`config.mk`:
```
export PLATFORM = ihp-sg13g2
export DESIGN_NAME = aes_job_arbiter
export DESIGN_NICKNAME = d
export VERILOG_FILES = /design/src/rtl/aes_job_arbiter.sv
export SDC_FILE = /design/constraint.sdc
export NUM_CORES = 1
export LEC_CHECK = 0
export BUFFER_PORTS_ARGS = -buffer_cell sg13g2_buf_2
export CORE_AREA = 20 20 378 381
export DETAILED_ROUTE_END_ITERATION = 8
export DIE_AREA = 0 0 398 401
export GPL_TIMING_DRIVEN = 0
export MAX_ROUTING_LAYER = Metal4
export PLACE_DENSITY = 0.65
export SYNTH_ARGS = -nofsm -noshare
export SYNTH_HDL_FRONTEND = slang
export SYNTH_SLANG_ARGS = --single-unit
export TNS_END_PERCENT = 1
```
`constraint.sdc`:
```
create_clock -name clk -period 1.2 [get_ports clk]
set_input_delay 0.24 -clock clk [delete_from_list [all_inputs] [get_ports clk]]
set_output_delay 0.24 -clock clk [all_outputs]
set_load 0.02 [all_outputs]
```
`src/rtl/aes_job_arbiter.sv`:
```
// Shares one aes_core between two requesters: round-robin grant, one job in
// flight, held response until consumed, and a bounded wait for core_done.
module aes_job_arbiter #(
    parameter  int unsigned TIMEOUT = 64,
    localparam int unsigned DW      = 128
) (
    input  logic          clk,
    input  logic          reset,
    input  logic          req0_valid,
    output logic          req0_ready,
    input  logic [DW-1:0] req0_plaintext,
    input  logic [DW-1:0] req0_key,
    input  logic          req1_valid,
    output logic          req1_ready,
    input  logic [DW-1:0] req1_plaintext,
    input  logic [DW-1:0] req1_key,
    output logic          rsp0_valid,
    input  logic          rsp0_ready,
    output logic [DW-1:0] rsp0_ciphertext,
    output logic          rsp1_valid,
    input  logic          rsp1_ready,
    output logic [DW-1:0] rsp1_ciphertext,
    output logic          core_start,
    output logic [DW-1:0] core_plaintext,
    output logic [DW-1:0] core_key,
    input  logic [DW-1:0] core_ciphertext,
    input  logic          core_done,
    output logic          timeout_err
);

    localparam int unsigned   CW       = 16;
    localparam logic [CW-1:0] LAST_CNT = CW'(TIMEOUT - 1);

    typedef enum logic [1:0] {
        S_IDLE,
        S_START,
        S_WAIT,
        S_RESP
    } state_e;

    state_e        state_q;
    logic          last_q;
    logic          owner_q;
    logic          rsp0_valid_q;
    logic          rsp1_valid_q;
    logic          core_start_q;
    logic          timeout_err_q;
    logic [CW-1:0] cnt_q;
    logic [DW-1:0] pt_q;
    logic [DW-1:0] key_q;
    logic [DW-1:0] result_q;

    logic grant1_c;
    logic accept_c;
    logic rsp_fire_c;

    // Requester 1 wins alone, or under contention when 0 was served last.
    always_comb begin
        grant1_c = req1_valid;
        if (req0_valid && req1_valid) begin
            grant1_c = ~last_q;
        end
    end

    assign req0_ready = ~reset & (state_q == S_IDLE) & req0_valid & ~grant1_c;
    assign req1_ready = ~reset & (state_q == S_IDLE) & req1_valid & grant1_c;
    assign accept_c   = req0_ready | req1_ready;
    assign rsp_fire_c = (rsp0_valid_q & rsp0_ready) | (rsp1_valid_q & rsp1_ready);

    always_ff @(posedge clk) begin
        if (reset) begin
            state_q       <= S_IDLE;
            last_q        <= 1'b1;
            owner_q       <= 1'b0;
            rsp0_valid_q  <= 1'b0;
            rsp1_valid_q  <= 1'b0;
            core_start_q  <= 1'b0;
            timeout_err_q <= 1'b0;
            cnt_q         <= '0;
            pt_q          <= '0;
            key_q         <= '0;
            result_q      <= '0;
        end else begin
            core_start_q <= 1'b0;
            case (state_q)
                S_IDLE: begin
                    if (accept_c) begin
                        owner_q      <= grant1_c;
                        pt_q         <= grant1_c ? req1_plaintext : req0_plaintext;
                        key_q        <= grant1_c ? req1_key : req0_key;
                        core_start_q <= 1'b1;
                        state_q      <= S_START;
                    end
                end
                S_START: begin
                    cnt_q   <= '0;
                    state_q <= S_WAIT;
                end
                S_WAIT: begin
                    cnt_q <= cnt_q + CW'(1);
                    // Done wins over a timeout landing in the same cycle.
                    if (core_done) begin
                        result_q     <= core_ciphertext;
                        rsp0_valid_q <= ~owner_q;
                        rsp1_valid_q <= owner_q;
                        state_q      <= S_RESP;
                    end else if (cnt_q == LAST_CNT) begin
                        result_q      <= '0;
                        timeout_err_q <= 1'b1;
                        rsp0_valid_q  <= ~owner_q;
                        rsp1_valid_q  <= owner_q;
                        state_q       <= S_RESP;
                    end
                end
                S_RESP: begin
                    if (rsp_fire_c) begin
                        last_q       <= owner_q;
                        rsp0_valid_q <= 1'b0;
                        rsp1_valid_q <= 1'b0;
                        state_q      <= S_IDLE;
                    end
                end
                default: state_q <= S_IDLE;
            endcase
        end
    end

    assign rsp0_valid      = rsp0_valid_q;
    assign rsp1_valid      = rsp1_valid_q;
    assign rsp0_ciphertext = rsp0_valid_q ? result_q : '0;
    assign rsp1_ciphertext = rsp1_valid_q ? result_q : '0;
    assign core_start      = core_start_q;
    assign core_plaintext  = pt_q;
    assign core_key        = key_q;
    assign timeout_err     = timeout_err_q;

endmodule

```
==> impl_metrics.env, run 1 <==
export IMPL_finClkSkew_ns=0.01235
export IMPL_worst_pin_slew_ns=0.2712
export IMPL_seqCellArea_sq_mm=0.02000
export IMPL_yosysMostFrequentCell="nor2_1"
export IMPL_fp_row_count=94
export IMPL_grt_antenna_before_repair=4
export IMPL_die_w_um=398
export IMPL_io_buffers=1163
export IMPL_cts_made_buffers=60
export IMPL_synth_top_area_share=0.5089
export IMPL_place_hpwl_mm=138.0
export IMPL_p_int_mw=31.01
export IMPL_grt_max_degree=9
export IMPL_hold_path_class="input port to flop"
export IMPL_syn_avg_cell_area_sq_um=16.43
export IMPL_via_per_inst=5.377
export IMPL_hp_start="core_ciphertext[37]"
export IMPL_syn_area_sq_mm=0.03927
export IMPL_hold_violations=0
export IMPL_cp_end_kind="flop"
export IMPL_yosysUniqueCellTypes=29
export IMPL_violations="negative setup slack"
export IMPL_yosys_warnings=1
export IMPL_wl_metal4_mm=6.016
export IMPL_finalSetupViolCount=511
export IMPL_multi_input_area_sq_mm=0.01688
export IMPL_clock_latency_ns=0.30
export IMPL_period_needed_ns=1.418
export IMPL_yosysTopAreaCell="dfrbpq_1"
export IMPL_drc=0
export IMPL_wl_per_cell_um=38.48
export IMPL_path_clk_slew_ns=0.02
export IMPL_slew_violations=0
export IMPL_p_comb_frac=0.171
export IMPL_ant_nets=0
export IMPL_fin_ws_ns=-0.2183
export IMPL_grt_total_usage=0.1727
export IMPL_clockBufferDepth=3
export IMPL_synth_commonest_cells="nor2_1 (525), dfrbpq_1 (408), mux2_1 (263)"
export IMPL_seq_area_frac_synth=0.5089
export IMPL_timing_rr_start="cnt_q[15]$_SDFFE_PP0P_"
export IMPL_htree_levels=3
export IMPL_cp_start_kind="flop"
export IMPL_p_sw_mw=8.167
export IMPL_status="finished, violations left"
export IMPL_routed_via_count=22720
export IMPL_holdPathStages=3
export IMPL_overflow=0
export IMPL_powerDensity_mw_per_mm2=620.2
export IMPL_dieArea_sq_mm=0.1596
export IMPL_grt_pass1_wl_mm=213.6
export IMPL_ys_flop_type="dfrbpq_1"
export IMPL_gp_congestion=0.8553
export IMPL_area_growth_syn_to_layout_pct=60.87
export IMPL_cts_sinks=408
export IMPL_initial_core_util=0.3091
export IMPL_worst_r2r_setup_slack_ns=-0.22
export IMPL_holdPathEnd="result_q[37]$_SDFFE_PP0P_"
export IMPL_seq_power_share=0.517
export IMPL_rr_endpoint="result_q[15]$_SDFFE_PP0P_"
export IMPL_tns_ns=-43.03
export IMPL_p_clk_frac=0.312
export IMPL_max_freq_mhz=705.1
export IMPL_drtIter0Drc=1276
export IMPL_dr_pass1_iters=5
export IMPL_synth_seq_cells=408
export IMPL_drive_above_1_share=0.4012
export IMPL_maxCapViolCount=0
export IMPL_fin_crit_sh=1.182
export IMPL_synthTopCellsByArea="dfrbpq_1 (51%), mux2_1 (12%), nor2_1 (9.7%)"
export IMPL_io_pin_count=1165
export IMPL_synth_cells=2391
export IMPL_core_area_sq_mm=0.1271
export IMPL_reg2reg_depth=9
export IMPL_netSwitchingFraction=0.2084
export IMPL_grt_pass1_vias=23380
export IMPL_crit_path_max_fanout=8
export IMPL_max_slew_margin=0.8918
export IMPL_wl_mm=162.6
export IMPL_critical_path_required_ns=1.38
export IMPL_cts_tree="done"
export IMPL_drv_fanout=0
export IMPL_die_y_um=401
export IMPL_fillers=7242
export IMPL_drt_metal2_wl_mm=82.69
export IMPL_rsz0062_at_grt="true"
export IMPL_tap_cells=0
export IMPL_fin_nets=4866
export IMPL_wl_metal3_mm=73.89
export IMPL_path_class="flop to flop"
export IMPL_pre_cts_slack_ns=-1.161
export IMPL_irDropWorstVdd_v=0.01983
export IMPL_root_buffer="buf_16"
export IMPL_p_leak_nw=4557
export IMPL_arrival_ns=1.59
==> cell type report <==
class                      count  area share
sequential                   408      0.3166
antenna                        4   0.0003446
buffer                       189     0.05416
tie                          408     0.04687
multi-input combinational   1653      0.2672
timing repair buffer        1364      0.2564
inverter                     135     0.01183
clock buffer                  65     0.04667
==> cells by family after synthesis <==
kind of cell | after synthesis | share of synthesized area
AND/OR/NAND/NOR | 1237 | 0.2560
multiplexers | 263 | 0.1215
AO/OA/AOI/OAI | 153 | 0.03566
flip-flops | 408 | 0.5089
buffers and inverters | 329 | 0.07771
other | 1 | 0.0001848
==> worst max-delay path by stage <==
stage | from | endpoint | slack, ns
2_1_floorplan | cnt_q[11]$_SDFFE_PP0P_ | result_q[100]$_SDFFE_PP0P_ | -0.06
3_3_place_gp | req0_valid | core_key[48]$_SDFFE_PP0P_ | -0.49
3_5_place_dp | reset | core_key[87]$_SDFFE_PP0P_ | -1.16
4_1_cts | last_q$_SDFFE_PP1P_ | req1_ready | -0.23
5_1_grt | rsp1_valid$_SDFFE_PP0P_ | rsp1_ciphertext[54] | -0.29
6_report | cnt_q[15]$_SDFFE_PP0P_ | result_q[15]$_SDFFE_PP0P_ | -0.22
==> power by group through the flow <==
| stage | Clock, mW | Combinational [mW] | Sequential [mW] |
|---|---|---|---|
| final | 12.2 | 6.71 | 20.3 |
| after global routing | 12.7 | 7.13 | 20.3 |
| after CTS | 12.3 | 6.06 | 20.2 |
| after detailed placement | 0 | 5.48 | 20.4 |
| after global placement | 0 | 5.18 | 20.3 |
| after floorplan | 0 | 2.34 | 20.8 |
==> worst max-delay path: stages, from the launching register on <==
cell	delay (ns)
dfrbpq_2	0.18
or4_1	0.21
nor4_2	0.18
a21oi_2	0.10
o21ai_1	0.15
buf_8	0.13
buf_1	0.09
buf_8	0.09
buf_8	0.10
o21ai_1	0.07
==> sequential cells by signal, summed over array words and instances (netlist names) <==
name            cells
core_plaintext    128
last_q              1
rsp1_valid          1
result_q          128
state_q             2
owner_q             1
timeout_err         1
rsp0_valid          1
cnt_q              16
core_start          1
core_key          128
==> placed cells by master, fill, tap and decap left out, drive strengths merged <==
master,n
inv,135
nand2,147
nand2b,10
a21oi,14
o21ai,136
nor2,525
nor4,2
antennanp,4
nor2b,1
nand4,6
and2,261
tiehi,408
a21o,1
dfrbpq,408
nand3,12
or4,2
a22oi,2
buf,1618
or2,5
nor3,262
and4,1
nand3b,3
mux2,263
==> metal layers <==
layer / share of wire / GRT usage
Metal2: 0.51 / 0.2961
Metal3: 0.45 / 0.2082
Metal4: 0.037 / 0.004386
Metal5: 0 / -
==> timing repair <==
| action | 4_1_cts | 5_1_grt |
|---|---|---|
| setup endpoints to repair | 653 | 648 |
| setup buffers | 24 | 16 |
| pin swaps | 16 | 31 |
| hold buffers | 0 | 0 |
| gates resized for setup | 503 | 328 |
==> through the flow <==
stage | hold slack, ns | area [sq um] | util | power [mW] | std cells
floorplan | 0.2835 | 42230 | - | 23.12 | 2798
global placement | 0.2883 | 52780 | 0.4154 | 25.53 | 3961
detailed placement | 0.2861 | 54030 | 0.4252 | 25.86 | 4133
CTS | 0.01437 | 60590 | 0.4768 | 38.56 | 4216
global route | 0.01015 | 63180 | 0.4972 | 40.21 | 4226
finish | 0.09621 | 63180 | 0.4972 | 39.19 | 4226
No activity file was read; power rests on OpenSTA's default activity.
==> inputs of run 2 (changes only) <==
Settings changed: CORE_AREA 20 20 378 381 to 20 20 377 380, DIE_AREA 0 0 398 401 to 0 0 397 400, PLACE_DENSITY 0.65 to 0.66.
Clock period 1.2 ns to 1.3 ns, I/O delays scaled along.
==> run 2 against run 1 <==
The run still ends with negative setup slack unresolved. Hold slack improved by 0.021 ns. Sequential share of layout area increased by 1.3 points. Critical path depth increased by 1. Clock skew decreased by 0.0054 ns. Utilization decreased by 1.8 points. Clock power decreased by 7%. Critical endpoint is now result_q[121]$_SDFFE_PP0P_. Largest power group unchanged.
==> impl_metrics.env, run 2 (synthesized netlist as in run 1, its figures left out) <==
export IMPL_status="finished, violations left"
export IMPL_violations="negative setup slack"
export IMPL_p_leak_nw=4614
export IMPL_final_common_cell="buf_2"
export IMPL_cp_start_kind="flop"
export IMPL_dr_pass1_iters=5
export IMPL_path_cells="or4_1 -> nor4_2 -> a21oi_2 -> o21ai_1 -> buf_8 -> buf_16 -> buf_16 -> buf_16 -> buf_16 -> o21ai_1"
export IMPL_clock_latency_ns=0.30
export IMPL_die_w_um=397
export IMPL_path_class="flop to flop"
export IMPL_cts_made_buffers=60
export IMPL_htree_levels=3
export IMPL_antenna_cells=0
export IMPL_gp_congestion=0.8389
export IMPL_cts_tree="done"
export IMPL_cts_sinks=408
export IMPL_arrival_ns=1.58
export IMPL_drc=0
export IMPL_via_per_inst=5.395
export IMPL_grt_pass1_wl_mm=211.8
export IMPL_place_hpwl_mm=134.5
export IMPL_tns_ns=-7.799
export IMPL_io_pin_count=1165
export IMPL_cp_common_cell="buf_16"
export IMPL_rsz0062_at_grt="true"
export IMPL_drtIter0Drc=1321
export IMPL_power_mw=35.64
export IMPL_max_slew_margin=0.8954
export IMPL_final_cell_mix="buf_2 (1201), nor2_1 (524), tiehi (408), dfrbpq_1 (401), mux2_1 (260)"
export IMPL_path_clk_slew_ns=0.03
export IMPL_path_delay_family="buffers and inverters"
export IMPL_drv_fanout=0
export IMPL_grt_max_degree=11
export IMPL_core_area_sq_mm=0.1267
export IMPL_fin_crit_sh=1.081
export IMPL_cp_end_kind="flop"
export IMPL_die_y_um=400
export IMPL_hold_slack_ns=0.1175
export IMPL_hold_violations=0
export IMPL_routed_via_count=22730
export IMPL_fin_ws_ns=-0.1052
export IMPL_slew_violations=0
export IMPL_max_freq_mhz=711.7
export IMPL_ctsHoldBuffers=0
export IMPL_initial_core_util=0.3099
export IMPL_ant_nets=0
export IMPL_drt_metal2_wl_mm=79.83
export IMPL_powerDensity_mw_per_mm2=587.1
export IMPL_wl_mm=157.3
export IMPL_wl_per_cell_um=37.34
export IMPL_grt_antenna_before_repair=0
export IMPL_grt_pass1_vias=23490
export IMPL_overflow=0
export IMPL_dieArea_sq_mm=0.1588
export IMPL_cp_slowest_cell="or4_1"
export IMPL_grt_total_usage=0.1703
export IMPL_drive_above_1_share=0.3686
export IMPL_fp_row_count=94
export IMPL_finClkSkew_ns=0.006918
export IMPL_fillers=7413
export IMPL_worst_pin_slew_ns=0.2622
export IMPL_clockBufferDepth=3
export IMPL_fin_nets=4857
export IMPL_irDropWorstVdd_v=0.01541
export IMPL_wl_metal4_mm=4.708
export IMPL_area_growth_syn_to_layout_pct=54.57
export IMPL_finalSetupViolCount=203
export IMPL_tap_cells=0
export IMPL_period_needed_ns=1.405
export IMPL_cp_slowest_stage_delay_ns=0.21
export IMPL_root_buffer="buf_16"
export IMPL_wl_metal3_mm=72.80
export IMPL_hold_path_class="input port to flop"
export IMPL_worst_path_buf_inv=5
export IMPL_critical_path_required_ns=1.47
export IMPL_maxCapViolCount=0
export IMPL_io_buffers=1163
export IMPL_crit_path_max_fanout=8
==> run 2: changes by cell type in the layout (fill, tap and decap cells not counted), sizes merged <==
cell and change:
buf -9, antennanp -4
==> run 2: cell type report <==
type	count	area (sq um)	area share
flip-flops and latches	408	20000	0.3295
multi-input cells	1653	16330	0.2691
repair buffers	1355	14830	0.2442
tie cells	408	2961	0.04878
clock buffers	65	2948	0.04857
plain buffers	189	2890	0.04761
inverters	135	747.5	0.01231
==> run 2: worst register-to-register path, stage by stage (launching register included) <==
cell and delay (ns):
dfrbpq_2 0.18, or4_1 0.21, nor4_2 0.17, a21oi_2 0.10, o21ai_1 0.14, buf_8 0.13, buf_16 0.07, buf_16 0.07
buf_16 0.07, buf_16 0.07, o21ai_1 0.06
==> run 2: path summary, 6_finish.rpt <==
path	to	slack, ns	depth (start not counted)	from
setup / recovery	result_q[121]$_SDFFE_PP0P_	-0.11	10	cnt_q[15]$_SDFFE_PP0P_
hold / removal	result_q[11]$_SDFFE_PP0P_	0.12	3	core_ciphertext[11]
setup reg to reg	result_q[121]$_SDFFE_PP0P_	-0.11	10	cnt_q[15]$_SDFFE_PP0P_
hold reg to reg	timeout_err$_SDFFE_PP0P_	0.30	2	timeout_err$_SDFFE_PP0P_
==> run 2: layer usage <==
layer / global-route usage / share of wire / up-vias
Metal5: - / 0 / -
Metal4: 0.001142 / 0.030 / 0
Metal3: 0.2066 / 0.46 / 586
Metal2: 0.2934 / 0.51 / 10860
Metal1: - / - / 11280
==> run 2: stage by stage <==
step                      setup slack (ns)  cells  instance area (sq um)  utilization
final                              -0.1052   4213                  60710       0.4791
after global routing               -0.2077   4213                  60710       0.4791
after CTS                          -0.1516   4205                  59970       0.4733
after detailed placement            -1.336   4130                  54010       0.4262
after global placement             -0.4349   3961                  52780       0.4165
after floorplan                   0.008827   2798                  42230            -
==> run 2: timing repair <==
action                                  in CTS  in global routing
pin swaps                                   10                  4
endpoints found under the setup margin     655                609
setup buffers                               15                  5
gates resized for setup                    441                 65
==> run 2: report_power, final <==
group	switching (mW)	internal, mW
combinational	2.97	2.71
clock	4.00	7.26
sequential	0.384	18.3
total	7.35	28.3
==> inputs of run 3 (changes only) <==
Settings changed: BUFFER_PORTS_ARGS -buffer_cell sg13g2_buf_2 to unset, DONT_BUFFER_PORTS set to 1, PLACE_DENSITY 0.66 to 0.54.
==> run 3 against run 2 <==
The flow still finishes with violations (negative setup slack). Count of clock-buffer cells in the layout did not move. Register-to-register slack got worse by 0.03 ns. Combinational power fell by 30%. Via count fell by 17%. Critical path type unchanged. Highest routed layer unchanged.
==> impl_metrics.env, run 3 (synthesized netlist as in run 1, its figures left out) <==
export IMPL_dieArea_sq_mm=0.1588
export IMPL_max_freq_mhz=698.9
export IMPL_wl_metal3_mm=68.77
export IMPL_cts_made_buffers=60
export IMPL_hold_violations=0
export IMPL_wl_mm=146.3
export IMPL_cp_start_kind="flop"
export IMPL_clockBufferDepth=3
export IMPL_grt_antenna_before_repair=1
export IMPL_grt_pass1_wl_mm=194.6
export IMPL_gp_congestion=0.9494
export IMPL_violations="negative setup slack"
export IMPL_maxCapViolCount=0
export IMPL_path_delay_family="buffers and inverters"
export IMPL_hold_path_class="input port to flop"
export IMPL_cp_slowest_stage_delay_ns=0.22
export IMPL_die_w_um=397
export IMPL_gr_usage_metal3=0.1958
export IMPL_drc=0
export IMPL_arrival_ns=1.60
export IMPL_powerDensity_mw_per_mm2=667.2
export IMPL_area_growth_syn_to_layout_pct=32.32
export IMPL_fp_row_count=94
export IMPL_drt_metal2_wl_mm=73.71
export IMPL_fin_crit_sh=1.101
export IMPL_tap_cells=0
export IMPL_irDropWorstVdd_v=0.01001
export IMPL_power_mw=34.67
export IMPL_ant_nets=0
export IMPL_final_common_cell="nor2_1"
export IMPL_status="finished, violations left"
export IMPL_cp_end_kind="flop"
export IMPL_path_cells="or4_1 -> nor4_2 -> a21oi_2 -> o21ai_1 -> buf_8 -> buf_16 -> buf_16 -> buf_16 -> buf_16 -> o21ai_1"
export IMPL_path_clk_slew_ns=0.03
export IMPL_rsz0062_at_grt="true"
export IMPL_wl_per_cell_um=46.22
export IMPL_cp_common_cell="buf_16"
export IMPL_io_pin_count=1165
export IMPL_cp_slowest_cell="or4_1"
export IMPL_busiest_layer="Metal2"
export IMPL_worst_pin_slew_ns=0.2544
export IMPL_max_slew_margin=0.8985
export IMPL_grt_max_degree=9
export IMPL_use_metal2=0.2683
export IMPL_drive_above_1_share=0.2163
export IMPL_root_buffer="buf_16"
export IMPL_path_class="flop to flop"
export IMPL_finClkSkew_ns=0.01250
export IMPL_cts_tree="done"
export IMPL_initial_core_util=0.3099
export IMPL_grt_pass1_vias=19440
export IMPL_dr_pass1_iters=5
export IMPL_finalSetupViolCount=390
export IMPL_grt_util_metal4=0.003533
export IMPL_final_cell_mix="nor2_1 (513), tiehi (408), dfrbpq_1 (400), mux2_1 (261), and2_2 (249)"
export IMPL_period_needed_ns=1.431
export IMPL_fillers=7747
export IMPL_overflow=0
export IMPL_die_y_um=400
export IMPL_grt_total_usage=0.1591
export IMPL_clock_latency_ns=0.30
export IMPL_slew_violations=0
export IMPL_drv_fanout=0
export IMPL_place_hpwl_mm=124.8
export IMPL_via_per_inst=5.936
export IMPL_routed_via_count=18780
export IMPL_io_buffers=0
export IMPL_fin_ws_ns=-0.1309
export IMPL_hold_slack_ns=0.07967
export IMPL_core_area_sq_mm=0.1267
export IMPL_fin_nets=3807
export IMPL_htree_levels=3
export IMPL_drtIter0Drc=1060
export IMPL_cts_sinks=408
export IMPL_critical_path_required_ns=1.47
export IMPL_crit_path_max_fanout=8
export IMPL_p_leak_nw=5041
export IMPL_worst_path_buf_inv=5
export IMPL_wl_metal4_mm=3.771
[run 3: cell count changes in the layout (fill, tap and decap cells not counted), sizes merged]
| cell | before | now |
|---|---|---|
| buf | 1609 | 445 |
| dlygate4sd3 | 0 | 114 |
| antennanp | 0 | 1 |
[run 3: what timing repair did]
action | in CTS | in global routing
setup endpoints to repair | 649 | 634
pin swaps | 21 | 11
endpoints found under the hold margin | 102 | 12
hold buffers | 102 | 12
resized for setup | 624 | 122
setup buffers | 9 | 10
[run 3: report_power, final]
group / internal, mW / switching [mW]
clock: 7.26 / 3.94
combinational: 2.04 / 1.94
sequential: 18.3 / 1.17
total: 27.6 / 7.05
[run 3: metal layers]
metal   up-vias  part of all wire
Metal2     9127              0.50
Metal5        -                 0
Metal1     9213                 -
Metal3      443              0.47
Metal4        0             0.026
[run 3: layout make-up]
cell class	instances	area (sq um)	share of cell area
repair buffers	305	5195	0.09996
clock buffers	65	2948	0.05673
plain buffers	189	3003	0.05778
flip-flops and latches	408	20000	0.3849
tie cells	408	2961	0.05698
inverters	135	740.3	0.01424
diodes	1	5.443	0.0001047
multi-input cells	1653	17110	0.3293
[run 3: worst paths after layout]
check | start | end | slack (ns) | depth (start not counted)
max | cnt_q[12]$_SDFFE_PP0P_ | result_q[123]$_SDFFE_PP0P_ | -0.13 | 10
min | core_ciphertext[3] | result_q[3]$_SDFFE_PP0P_ | 0.08 | 2
max reg2reg | cnt_q[12]$_SDFFE_PP0P_ | result_q[123]$_SDFFE_PP0P_ | -0.13 | 10
min reg2reg | result_q[59]$_SDFFE_PP0P_ | result_q[59]$_SDFFE_PP0P_ | 0.30 | 2
[run 3: stage by stage]
| step | utilization | cell area [sq um] | setup TNS (ns) | instances | worst slack [ns] |
|---|---|---|---|---|---|
| after global placement | 0.3332 | 42230 | -134.10 | 2798 | -0.3651 |
| final | 0.4101 | 51970 | -23.52 | 3164 | -0.1309 |
| after global routing | 0.4101 | 51970 | -92.92 | 3164 | -0.2607 |
| after floorplan | - | 42230 | 0 | 2798 | 0.008827 |
| after detailed placement | 0.3431 | 43480 | -433.51 | 2970 | -1.285 |
| after CTS | 0.4016 | 50890 | -58.99 | 3143 | -0.1971 |
